File: config.mk
export PLATFORM = asap7
export DESIGN_NAME = share_encoder
export DESIGN_NICKNAME = d
export VERILOG_FILES = /design/src/rtl/share_encoder_pkg.sv /design/src/rtl/share_encoder_lfsr16_galois.sv /design/src/rtl/share_encoder.sv
export SDC_FILE = /design/constraint.sdc
export NUM_CORES = 1
export LEC_CHECK = 0
export ABC_AREA = 1
export CORE_ASPECT_RATIO = 1.5
export CORE_UTILIZATION = 55
export CORNER = BC
export DETAILED_ROUTE_END_ITERATION = 8
export DONT_BUFFER_PORTS = 1
export PLACE_DENSITY_LB_ADDON = 0.2
export SLEW_MARGIN = 5
export SYNTH_ARGS = -nofsm -noshare
export SYNTH_HDL_FRONTEND = slang
export SYNTH_SLANG_ARGS = --single-unit
File: constraint.sdc
# times in ps, capacitances in fF
create_clock -name clk -period 180 [get_ports clk]
set_clock_uncertainty 10 [all_clocks]
set_input_delay 36 -clock clk [delete_from_list [all_inputs] [get_ports clk]]
set_output_delay 36 -clock clk [all_outputs]
set_load 10 [all_outputs]
File: src/rtl/share_encoder_pkg.sv
// Shared masking definitions: LFSR constants, encoder state enum and the
// pure single-step function used by both the encoder and the unmasker.
package share_encoder_pkg;

   localparam logic [15:0] LFSR_POLY = 16'hB400;
   localparam logic [15:0] LFSR_SEED = 16'hACE1;

   typedef enum logic {
      REFILL = 1'b0,
      READY  = 1'b1
   } enc_state_t;

   // One right-shift Galois step; the poly's MSB makes the step a bijection,
   // so a nonzero state never maps to zero.
   function automatic logic [15:0] lfsr_step(input logic [15:0] l);
      logic [15:0] nxt;
      nxt = l >> 1;
      if (l[0]) nxt = nxt ^ LFSR_POLY;
      return nxt;
   endfunction

endpackage

File: src/rtl/share_encoder_lfsr16_galois.sv
// 16-bit Galois LFSR with synchronous reset, seed load and step enable.
// A zero seed is replaced by SEED so the register can never lock up.
module lfsr16_galois
   import share_encoder_pkg::*;
#(
   parameter logic [15:0] SEED = LFSR_SEED
) (
   input  logic        clk,
   input  logic        rst,
   input  logic        step,
   input  logic        load,
   input  logic [15:0] load_val,
   output logic [15:0] state
);

   // Load beats step; zero load value falls back to the default seed.
   always_ff @(posedge clk) begin
      if (rst)
         state <= SEED;
      else if (load)
         state <= (load_val == 16'h0000) ? SEED : load_val;
      else if (step)
         state <= lfsr_step(state);
   end

endmodule

File: src/rtl/share_encoder.sv
// Two-share masking front-end: splits in_data into (data ^ m, m) plus a
// refresh bit, drawing WIDTH+1 fresh LFSR bits per transfer. Between
// transfers the LFSR is stepped WIDTH+1 times so no random bit is reused.
module share_encoder
   import share_encoder_pkg::*;
#(
   parameter int          WIDTH = 2,
   parameter logic [15:0] SEED  = LFSR_SEED
) (
   input  logic             clk,
   input  logic             rst,
   input  logic             seed_load,
   input  logic [15:0]      seed,
   input  logic             in_valid,
   output logic             in_ready,
   input  logic [WIDTH-1:0] in_data,
   output logic             out_valid,
   input  logic             out_ready,
   output logic [WIDTH-1:0] is0,
   output logic [WIDTH-1:0] is1,
   output logic             refreshing
);

   localparam int N  = WIDTH + 1;
   localparam int CW = $clog2(N + 1);

   enc_state_t       state;
   logic [CW-1:0]    cnt;
   logic [15:0]      lfsr;
   logic [WIDTH-1:0] m;
   logic             r;
   logic             accept;

   assign m        = lfsr[WIDTH-1:0];
   assign r        = lfsr[WIDTH];
   assign in_ready = (state == READY) && (!out_valid || out_ready) && !seed_load;
   assign accept   = in_valid && in_ready;

   lfsr16_galois #(.SEED(SEED)) u_lfsr (
      .clk      (clk),
      .rst      (rst),
      .step     (state == REFILL),
      .load     (seed_load),
      .load_val (seed),
      .state    (lfsr)
   );

   // Refill/ready sequencing and the registered share output stage.
   always_ff @(posedge clk) begin
      if (rst) begin
         state      <= REFILL;
         cnt        <= '0;
         out_valid  <= 1'b0;
         is0        <= '0;
         is1        <= '0;
         refreshing <= 1'b0;
      end else begin
         // Output register: new data wins over a drain in the same cycle.
         if (accept) begin
            is0        <= in_data ^ m;
            is1        <= m;
            refreshing <= r;
            out_valid  <= 1'b1;
         end else if (out_ready) begin
            out_valid  <= 1'b0;
         end

         // Sequencer: a reload restarts the refill from scratch.
         if (seed_load) begin
            state <= REFILL;
            cnt   <= '0;
         end else begin
            case (state)
               REFILL: begin
                  cnt <= cnt + 1'b1;
                  if (cnt == CW'(N - 1)) state <= READY;
               end
               READY: begin
                  if (accept) begin
                     state <= REFILL;
                     cnt   <= '0;
                  end
               end
               default: begin
                  state <= REFILL;
                  cnt   <= '0;
               end
            endcase
         end
      end
   end

endmodule

==> flow_metrics.env, run 1 <==
export IMPL_overflow=0
export IMPL_cp_start_kind="flip-flop"
export IMPL_syn_area_um2=21.3
export IMPL_maxCapViolations=0
export IMPL_clock_latency_ps=37
export IMPL_synthesis_nets=194
export IMPL_use_m3_pct=17.2
export IMPL_clock_sinks=25
export IMPL_whs_ps=-0.834
export IMPL_busiest_layer="M3"
export IMPL_power_density_nw_per_um2=16500
export IMPL_crit_type="flip-flop to output port"
export IMPL_final_hold_viol_count=1
export IMPL_use_m4_pct=2.96
export IMPL_critPathSlowestCell="DFFHQNx2"
export IMPL_finalSetupViolCount=1
export IMPL_critPathMaxFanout=2
export IMPL_violations="hold timing, setup timing"
export IMPL_cpPeakStageDelay_ps=50
export IMPL_hp_class="primary input to flip-flop"
export IMPL_route_vias_total=1478
export IMPL_slew_headroom_pct=77.9
export IMPL_period_needed_ps=182
export IMPL_nNetsFinal=216
export IMPL_rsz0062_at_grt="yes"
export IMPL_path_clk_slew_ps=32
export IMPL_synth_flop_cell="DFFHQNx1"
export IMPL_dr_pass1_iters=4
export IMPL_cts_tree="done"
export IMPL_diodes=0
export IMPL_cp_common_cell="NOR2x2"
export IMPL_synth_cell_type_count=25
export IMPL_setup_ws_ps=-1.86
export IMPL_rows=27
export IMPL_place_hpwl_um=301
export IMPL_place_area_um2=22.7
export IMPL_path_buf_inv=2
export IMPL_postRouteAntennaNets=0
export IMPL_synth_cells=171
export IMPL_drv_slew=0
export IMPL_grt_pass1_wl_um=689
export IMPL_crit_chain="NOR2x2, INVx4, NOR2x2, BUFx6f"
export IMPL_final_common_cell="DFFHQNx1"
export IMPL_cp_arrival_ps=136
export IMPL_h_tree_depth=1
export IMPL_wirelength_um=408
export IMPL_grtUsagem2_pct=15.4
export IMPL_numCtsBuffers=3
export IMPL_clock_root_buffer="BUFx2"
export IMPL_grt_pass1_vias=1558
export IMPL_drc=0
export IMPL_io_buffers=0
export IMPL_wl_per_cell_um=1.66
export IMPL_grt_max_degree=19
export IMPL_dieArea_um2=68.1
export IMPL_drtIter0Drc=20
export IMPL_critical_path_required_ps=134
export IMPL_pin_count=30
export IMPL_avgSynthCellArea_um2=0.125
export IMPL_end_kind="output port"
export IMPL_synth_seq_cells=25
export IMPL_outcome="finished with violations"
export IMPL_ys_async_sr_fraction_pct=0
export IMPL_die_h_um=9.62
export IMPL_clk_path_buf_depth=2
export IMPL_place_inst=222
export IMPL_avgViaCountPerCell=6.01
export IMPL_synth_seq_area_share_pct=34.2
export IMPL_vdd_drop_max_v=0.00653
export IMPL_final_cell_mix="24 x DFFHQNx1, 21 x AOI21x1, 20 x INVx1"
export IMPL_gp_congestion=0.501
export IMPL_design_area_um2=24.6
export IMPL_die_width_um=7.08
export IMPL_setup_tns_ps=-1.86
export IMPL_leakagePower_nw=14.2
export IMPL_max_freq_ghz=5.50
export IMPL_layout_cells_non_filler=246
export IMPL_area_growth_pct=15.5
export IMPL_final_period_utilization_pct=101
export IMPL_ys_warnings_count=1
export IMPL_core_um2=36.6
export IMPL_crit_family="flip-flops"
export IMPL_drive_gt1_share_pct=31.3
export IMPL_worstMarginPinSlew_ps=70.8
export IMPL_start_util_pct=58.2
export IMPL_grt_use_total_pct=7.92
==> kinds of logic (layout without fill, tap and decap cells) <==
group / count (synthesis) / count (layout) / share of synthesized area [%]
buffers and inverters: 32 / 53 / 8.62
flip-flops: 25 / 25 / 34.2
XOR/XNOR: 5 / 5 / 3.76
AO/OA/AOI/OAI: 67 / 67 / 34.7
AND/OR/NAND/NOR: 42 / 42 / 18.7
==> layout make-up <==
cell class / count / area [um^2]
tap: 54 / 1.57
multi-input combinational: 114 / 12.2
inverter: 24 / 1.14
sequential: 25 / 7.30
clock buffer: 4 / 0.292
fill: 206 / 12.0
timing repair buffer: 25 / 2.06
==> worst paths after layout <==
kind	startpoint	to	slack, ps	depth (start not counted)
worst max-delay path	state	in_ready	-2	4
worst min-delay path	out_ready	cnt[1]	-0.8	3
worst max register to register	state	is1[0]	6	7
worst min register to register	cnt[0]	cnt[0]	34	1
==> stage by stage <==
step	utilization (%)	worst slack, ps	total power, mW	hold slack (ps)
after floorplan	-	12.3	0.307	27.6
after global placement	61.9	19.7	0.305	22.0
after detailed placement	61.9	17.1	0.306	21.8
after CTS	66.7	-0.844	0.405	0.194
after global routing	67.2	-5.34	0.414	0.389
final	67.2	-1.86	0.405	-0.834
==> cell usage after synthesis (all sizes together) (3+ instances only) <==
cell type	number	share of area, %
OAI21	13	7.1
OA21	10	4.8
AOI21	21	11
NOR2	18	7.9
BUF	8	3.4
NAND2	9	3.7
AOI22	3	2.1
OR2	7	2.9
OR4	3	1.4
INV	24	5.3
AO22	3	1.8
AO21	16	6.6
XNOR2	5	3.8
DFFHQN	25	34
==> flip-flops by register name (all words and copies together) (netlist names) <==
name          flops
out_valid         1
state             1
u_lfsr.state     16
is1               2
is0               2
cnt               2
refreshing        1
==> what timing repair did <==
item,CTS,global route
resized for setup,3,0
setup buffers,5,2
hold buffers,13,0
pin swaps,2,1
hold endpoints to repair,12,0
setup endpoints to repair,1,1
==> worst min-delay path: cells and delay by family <==
kind / cells / cell delay, ps
compound gates: 3 / 25
==> power breakdown <==
| group | internal [mW] | switching (mW) |
|---|---|---|
| combinational | 0.0403 | 0.0403 |
| clock | 0.0300 | 0.0651 |
| sequential | 0.220 | 0.00904 |
| total | 0.291 | 0.114 |
==> layer usage <==
layer | part of all wire [%] | wire, um
M7 | 0 | 0
M6 | 0 | 0
M5 | 4.2 | 17
M4 | 10 | 41
M3 | 53 | 217
M2 | 32 | 132
(Power assumes the default switching activity.)
==> run 2, diff against run 1 <==
--- a/config.mk
+++ b/config.mk
@@ -7,11 +7,12 @@
 export LEC_CHECK = 0
 export ABC_AREA = 1
 export CORE_ASPECT_RATIO = 1.5
-export CORE_UTILIZATION = 55
+export CORE_UTILIZATION = 40
 export CORNER = BC
 export DETAILED_ROUTE_END_ITERATION = 8
 export DONT_BUFFER_PORTS = 1
 export PLACE_DENSITY_LB_ADDON = 0.2
+export REMOVE_ABC_BUFFERS = 1
 export SLEW_MARGIN = 5
 export SYNTH_ARGS = -nofsm -noshare
 export SYNTH_HDL_FRONTEND = slang
==> run 2 against run 1 <==
Sequential share of layout area decreased by 0.28 points. Combinational power up 2%. Non-clock buffer count unchanged. Design area is 0.95% higher. Clock power decreased by 0.4%. Critical path depth unchanged. Global-route usage decreased by 1.8 points. Die area rose by 28%. Sequential power is essentially flat. The flow still finishes with violations (hold timing, setup timing). Maximum frequency up 0.70%.
==> flow_metrics.env, run 2 (synthesis results as in run 1) <==
export IMPL_postRouteAntennaNets=0
export IMPL_worstHoldStart="seed_load"
export IMPL_core_um2=50.9
export IMPL_die_width_um=7.96
export IMPL_seqCellArea_um2=7.30
export IMPL_route_vias_total=1468
export IMPL_grt_pass1_wl_um=668
export IMPL_dr_pass1_iters=2
export IMPL_largest_reg_flops=16
export IMPL_violations="hold timing, setup timing"
export IMPL_wirelength_um=401
export IMPL_clock_sinks=25
export IMPL_rows=32
export IMPL_crit_family="flip-flops"
export IMPL_io_buffers=0
export IMPL_vdd_drop_max_v=0.00639
export IMPL_area_growth_pct=16.6
export IMPL_final_common_cell="DFFHQNx1"
export IMPL_nNetsFinal=216
export IMPL_slew_headroom_pct=79.2
export IMPL_max_freq_ghz=5.54
export IMPL_setup_ws_ps=-0.603
export IMPL_final_period_utilization_pct=100
export IMPL_rr_endpoint="u_lfsr.state[3]"
export IMPL_final_hold_viol_count=1
export IMPL_maxCapViolations=0
export IMPL_nFillCells=278
export IMPL_crit_type="flip-flop to output port"
export IMPL_r2r_start="state"
export IMPL_critical_path_required_ps=134
export IMPL_clock_latency_ps=37
export IMPL_whs_ps=-0.419
export IMPL_start_util_pct=41.9
export IMPL_place_hpwl_um=305
export IMPL_dieArea_um2=87.0
export IMPL_drive_gt1_share_pct=31.3
export IMPL_r2r_cells=7
export IMPL_drv_slew=0
export IMPL_finalSetupViolCount=1
export IMPL_hold_path_end="u_lfsr.state[2]"
export IMPL_hp_class="primary input to flip-flop"
export IMPL_avgViaCountPerCell=5.73
export IMPL_critPathMaxFanout=2
export IMPL_pin_count=30
export IMPL_overflow=0
export IMPL_drc=0
export IMPL_die_h_um=10.9
export IMPL_hold_depth=3
export IMPL_grt_use_total_pct=6.08
export IMPL_final_cell_mix="24 x DFFHQNx1, 21 x AOI21x1, 21 x BUFx2"
export IMPL_cp_arrival_ps=135
export IMPL_grt_pass1_vias=1509
export IMPL_end_kind="output port"
export IMPL_regMostFlops="u_lfsr.state"
export IMPL_layout_cells_non_filler=256
export IMPL_outcome="finished with violations"
export IMPL_gp_congestion=0.505
export IMPL_multi_input_area_um2=12.2
export IMPL_cpPeakStageDelay_ps=51
export IMPL_grt_max_degree=19
export IMPL_cts_tree="done"
export IMPL_place_inst=232
export IMPL_crit_chain="NOR2x2, INVx4, NOR2x2, BUFx6f"
export IMPL_path_clk_slew_ps=32
export IMPL_cp_start_kind="flip-flop"
export IMPL_wl_per_cell_um=1.57
export IMPL_cp_common_cell="NOR2x2"
export IMPL_power_density_nw_per_um2=16300
export IMPL_clk_path_buf_depth=2
export IMPL_rsz0062_at_grt="yes"
export IMPL_reg2reg_slack_ps=16
export IMPL_path_buf_inv=2
export IMPL_diodes=0
export IMPL_leakagePower_nw=13.9
export IMPL_h_tree_depth=1
export IMPL_critPathSlowestCell="DFFHQNx2"
export IMPL_worstMarginPinSlew_ps=66.6
export IMPL_drtIter0Drc=10
export IMPL_numCtsBuffers=3
export IMPL_period_needed_ps=181
export IMPL_clock_root_buffer="BUFx2"
==> run 2: cell types whose count changed in the layout (fill, tap and decap cells not counted) <==
cell	previous run	this run
BUFx2	17	21
BUFx3	11	7
==> run 2: repair_timing <==
| action | 4_1_cts | 5_1_grt |
|---|---|---|
| setup buffers | 3 | 0 |
| gates resized for setup | 3 | 0 |
| hold buffers | 15 | 2 |
| endpoints found under the hold margin | 13 | 2 |
| pin swaps | 2 | 0 |
| endpoints found under the setup margin | 1 | 1 |
==> run 2: power by group <==
| part | leakage (nW) | internal (mW) | switching (mW) |
|---|---|---|---|
| clock network | 0.174 | 0.0299 | 0.0646 |
| registers | 3.91 | 0.220 | 0.00907 |
| logic | 9.79 | 0.0413 | 0.0407 |
==> run 2: worst reg2reg max path, delay by kind of cell (launching register included) <==
family	cells	stage delay [ps]
DFF	1	50
AOI/OAI and AO/OA	2	16
buffers and inverters	4	65
and+or+nand+nor	1	14
==> run 2: worst max path at each step <==
stage	depth (start not counted)	from	endpoint	slack (ps)
6_report	4	state	in_ready	-0.6
5_1_grt	4	state	in_ready	-6
3_5_place_dp	4	state	in_ready	17
3_3_place_gp	4	state	in_ready	19
2_1_floorplan	5	state	is0[0]	-9
4_1_cts	4	state	in_ready	-2
==> run 2: metal layers <==
layer	track usage (%)	vias to the layer above	wire length, um
M5	2.08	0	12
M4	2.45	12	42
M1	-	606	-
M2	12.3	788	142
M6	0	0	0
M7	0	-	0
M3	12.7	62	204
==> run 2: metrics by stage <==
stage          setup TNS, ps  util (%)  power, mW  area (um^2)  setup WS (ps)
2_1_floorplan          -53.1         -      0.298         20.6          -9.11
3_3_place_gp               0      45.1      0.305         22.9           19.3
3_5_place_dp               0      45.1      0.306         22.9           17.0
4_1_cts                -1.93      48.5      0.408         24.7          -1.93
5_1_grt                -5.69      48.8      0.418         24.8          -5.69
6_report              -0.603      48.8      0.406         24.8         -0.603
==> run 2: cell type report <==
class / instances / share of cell area [%]
clock buffer: 4 / 1.17
inverter: 24 / 4.58
multi-input combinational: 114 / 49.3
sequential: 25 / 29.4
tap: 64 / 7.52
timing repair buffer: 25 / 8.04
==> run 3, diff against run 2 <==
--- a/config.mk
+++ b/config.mk
@@ -11,6 +11,7 @@
 export CORNER = BC
 export DETAILED_ROUTE_END_ITERATION = 8
 export DONT_BUFFER_PORTS = 1
+export MAX_ROUTING_LAYER = M5
 export PLACE_DENSITY_LB_ADDON = 0.2
 export REMOVE_ABC_BUFFERS = 1
 export SLEW_MARGIN = 5
==> constraint.sdc (replaced) <==
# times in ps, capacitances in fF
create_clock -name clk -period 180 [get_ports clk]
set_clock_uncertainty 10 [all_clocks]
set_input_delay 54 -clock clk [delete_from_list [all_inputs] [get_ports clk]]
set_output_delay 54 -clock clk [all_outputs]
set_load 10 [all_outputs]
==> run 3 against run 2 <==
The run ends with setup timing unresolved. Utilization decreased by 1.7 points. Wire length is 1.2% lower. Critical endpoint unchanged. Via count is 4.4% lower. Critical path depth fell by 1. Highest routed layer unchanged. Hold slack better by 4.1 ps. Critical path type unchanged. Final cell count down 4.7%. Power is 2.9% lower. Global-route usage grew 1.7 points.
==> flow_metrics.env, run 3 (synthesis results as in run 1) <==
export IMPL_outcome="finished with violations"
export IMPL_violations="setup timing"
export IMPL_start_util_pct=41.9
export IMPL_m3WireLength_um=203
export IMPL_period_needed_ps=196
export IMPL_die_h_um=10.9
export IMPL_critPathSlowestCell="DFFHQNx1"
export IMPL_clock_latency_ps=36
export IMPL_place_hpwl_um=312
export IMPL_max_freq_ghz=5.10
export IMPL_cp_arrival_ps=132
export IMPL_area_growth_pct=12.6
export IMPL_grt_pass1_vias=1423
export IMPL_slew_headroom_pct=79.0
export IMPL_hp_class="primary input to flip-flop"
export IMPL_cpPeakStageDelay_ps=49
export IMPL_gp_congestion=0.560
export IMPL_numCtsBuffers=3
export IMPL_cp_start_kind="flip-flop"
export IMPL_power_density_nw_per_um2=16400
export IMPL_setup_ws_ps=-16.1
export IMPL_drtIter0Drc=15
export IMPL_critPathMaxFanout=5
export IMPL_dr_pass1_iters=2
export IMPL_final_cell_mix="25 x DFFHQNx1, 21 x AOI21x1, 17 x NOR2x1"
export IMPL_largest_reg_flops=16
export IMPL_grt_pass1_wl_um=656
export IMPL_final_hold_viol_count=0
export IMPL_die_width_um=7.96
export IMPL_final_common_cell="DFFHQNx1"
export IMPL_layout_cells_non_filler=244
export IMPL_clock_root_buffer="BUFx2"
export IMPL_drv_slew=0
export IMPL_routedLengthm2_um=134
export IMPL_final_period_utilization_pct=109
export IMPL_maxCapViolations=0
export IMPL_place_inst=233
export IMPL_leakagePower_nw=13.6
export IMPL_critical_path_required_ps=116
export IMPL_worstMarginPinSlew_ps=67.2
export IMPL_clk_path_buf_depth=2
export IMPL_dieArea_um2=87.0
export IMPL_grt_use_total_pct=7.79
export IMPL_whs_ps=3.65
export IMPL_nNetsFinal=204
export IMPL_grt_max_degree=19
export IMPL_cts_tree="done"
export IMPL_postRouteAntennaNets=0
export IMPL_wl_per_cell_um=1.62
export IMPL_avgViaCountPerCell=5.75
export IMPL_path_clk_slew_ps=31
export IMPL_wirelength_um=396
export IMPL_drc=0
export IMPL_end_kind="output port"
export IMPL_io_buffers=0
export IMPL_diodes=0
export IMPL_cp_common_cell="NOR2x2"
export IMPL_overflow=0
export IMPL_regMostFlops="u_lfsr.state"
export IMPL_clock_sinks=25
export IMPL_vdd_drop_max_v=0.00635
export IMPL_rows=32
export IMPL_rsz0062_at_grt="yes"
export IMPL_finalSetupViolCount=1
export IMPL_h_tree_depth=1
export IMPL_route_vias_total=1404
export IMPL_nFillCells=283
export IMPL_highest_layer="M5"
export IMPL_pin_count=30
export IMPL_dr_wl_m4_um=45
export IMPL_drive_gt1_share_pct=27.2
export IMPL_crit_type="flip-flop to output port"
export IMPL_crit_chain="NOR2x2, INVx4, NOR2x2"
export IMPL_core_um2=50.9
[run 3: cell types whose count changed in the layout (fill, tap and decap cells not counted), sizes merged]
| cell | previous run | this run |
|---|---|---|
| NOR2 | 18 | 19 |
| BUF | 29 | 16 |
[run 3: cell type report]
class                           instances  area (um^2)  area share, %
Multi-Input combinational cell        115         12.3           51.1
Clock buffer                            4        0.292           1.22
Inverter                               24         1.24           5.17
Sequential cell                        25         7.29           30.4
Timing Repair Buffer                   12         1.04           4.32
Tap cell                               64         1.87           7.78
[run 3: power by group]
part           internal [mW]  leakage [nW]  switching (mW)
Sequential             0.220          3.87         0.00905
Combinational         0.0353          9.56          0.0361
Clock                 0.0299         0.174          0.0636
Total                  0.285          13.6           0.109
[run 3: stage by stage]
stage / power, mW / worst slack, ps / setup TNS (ps) / util, % / cell area [um^2]
floorplan: 0.298 / -14.0 / -67.1 / - / 20.6
global placement: 0.305 / 15.7 / 0 / 45.2 / 23.0
detailed placement: 0.306 / 14.9 / 0 / 45.2 / 23.0
CTS: 0.395 / -16.9 / -16.9 / 46.8 / 23.8
global route: 0.404 / -21.0 / -21.0 / 47.2 / 24.0
finish: 0.394 / -16.1 / -16.1 / 47.2 / 24.0
[run 3: worst paths after layout]
| check | depth (start not counted) | start | slack [ps] | to |
|---|---|---|---|---|
| setup / recovery | 3 | state | -16 | in_ready |
| hold / removal | 2 | seed[11] | 4 | u_lfsr.state[11] |
| setup reg to reg | 6 | state | 19 | is1[1] |
| hold reg to reg | 1 | cnt[0] | 33 | cnt[0] |
[run 3: routing by layer]
layer,GRT usage [%],vias to the layer above
M1,-,583
M2,11.7,754
M3,12.5,57
M4,2.84,10
M5,2.08,0
M6,-,0
M7,-,-
[run 3: what timing repair did]
action                                  4_1_cts  5_1_grt
setup buffers                                 4        2
hold endpoints to repair                      8        0
gates resized for setup                       2        6
pin swaps                                     3        0
gates cloned                                  1        0
hold buffers                                  1        0
endpoints found under the setup margin        2        6
[run 3: critical path: cells and delay by family (launching register included)]
family | cells | cell delay, ps
simple gates | 2 | 38
flops | 1 | 49
buf+inv | 1 | 7
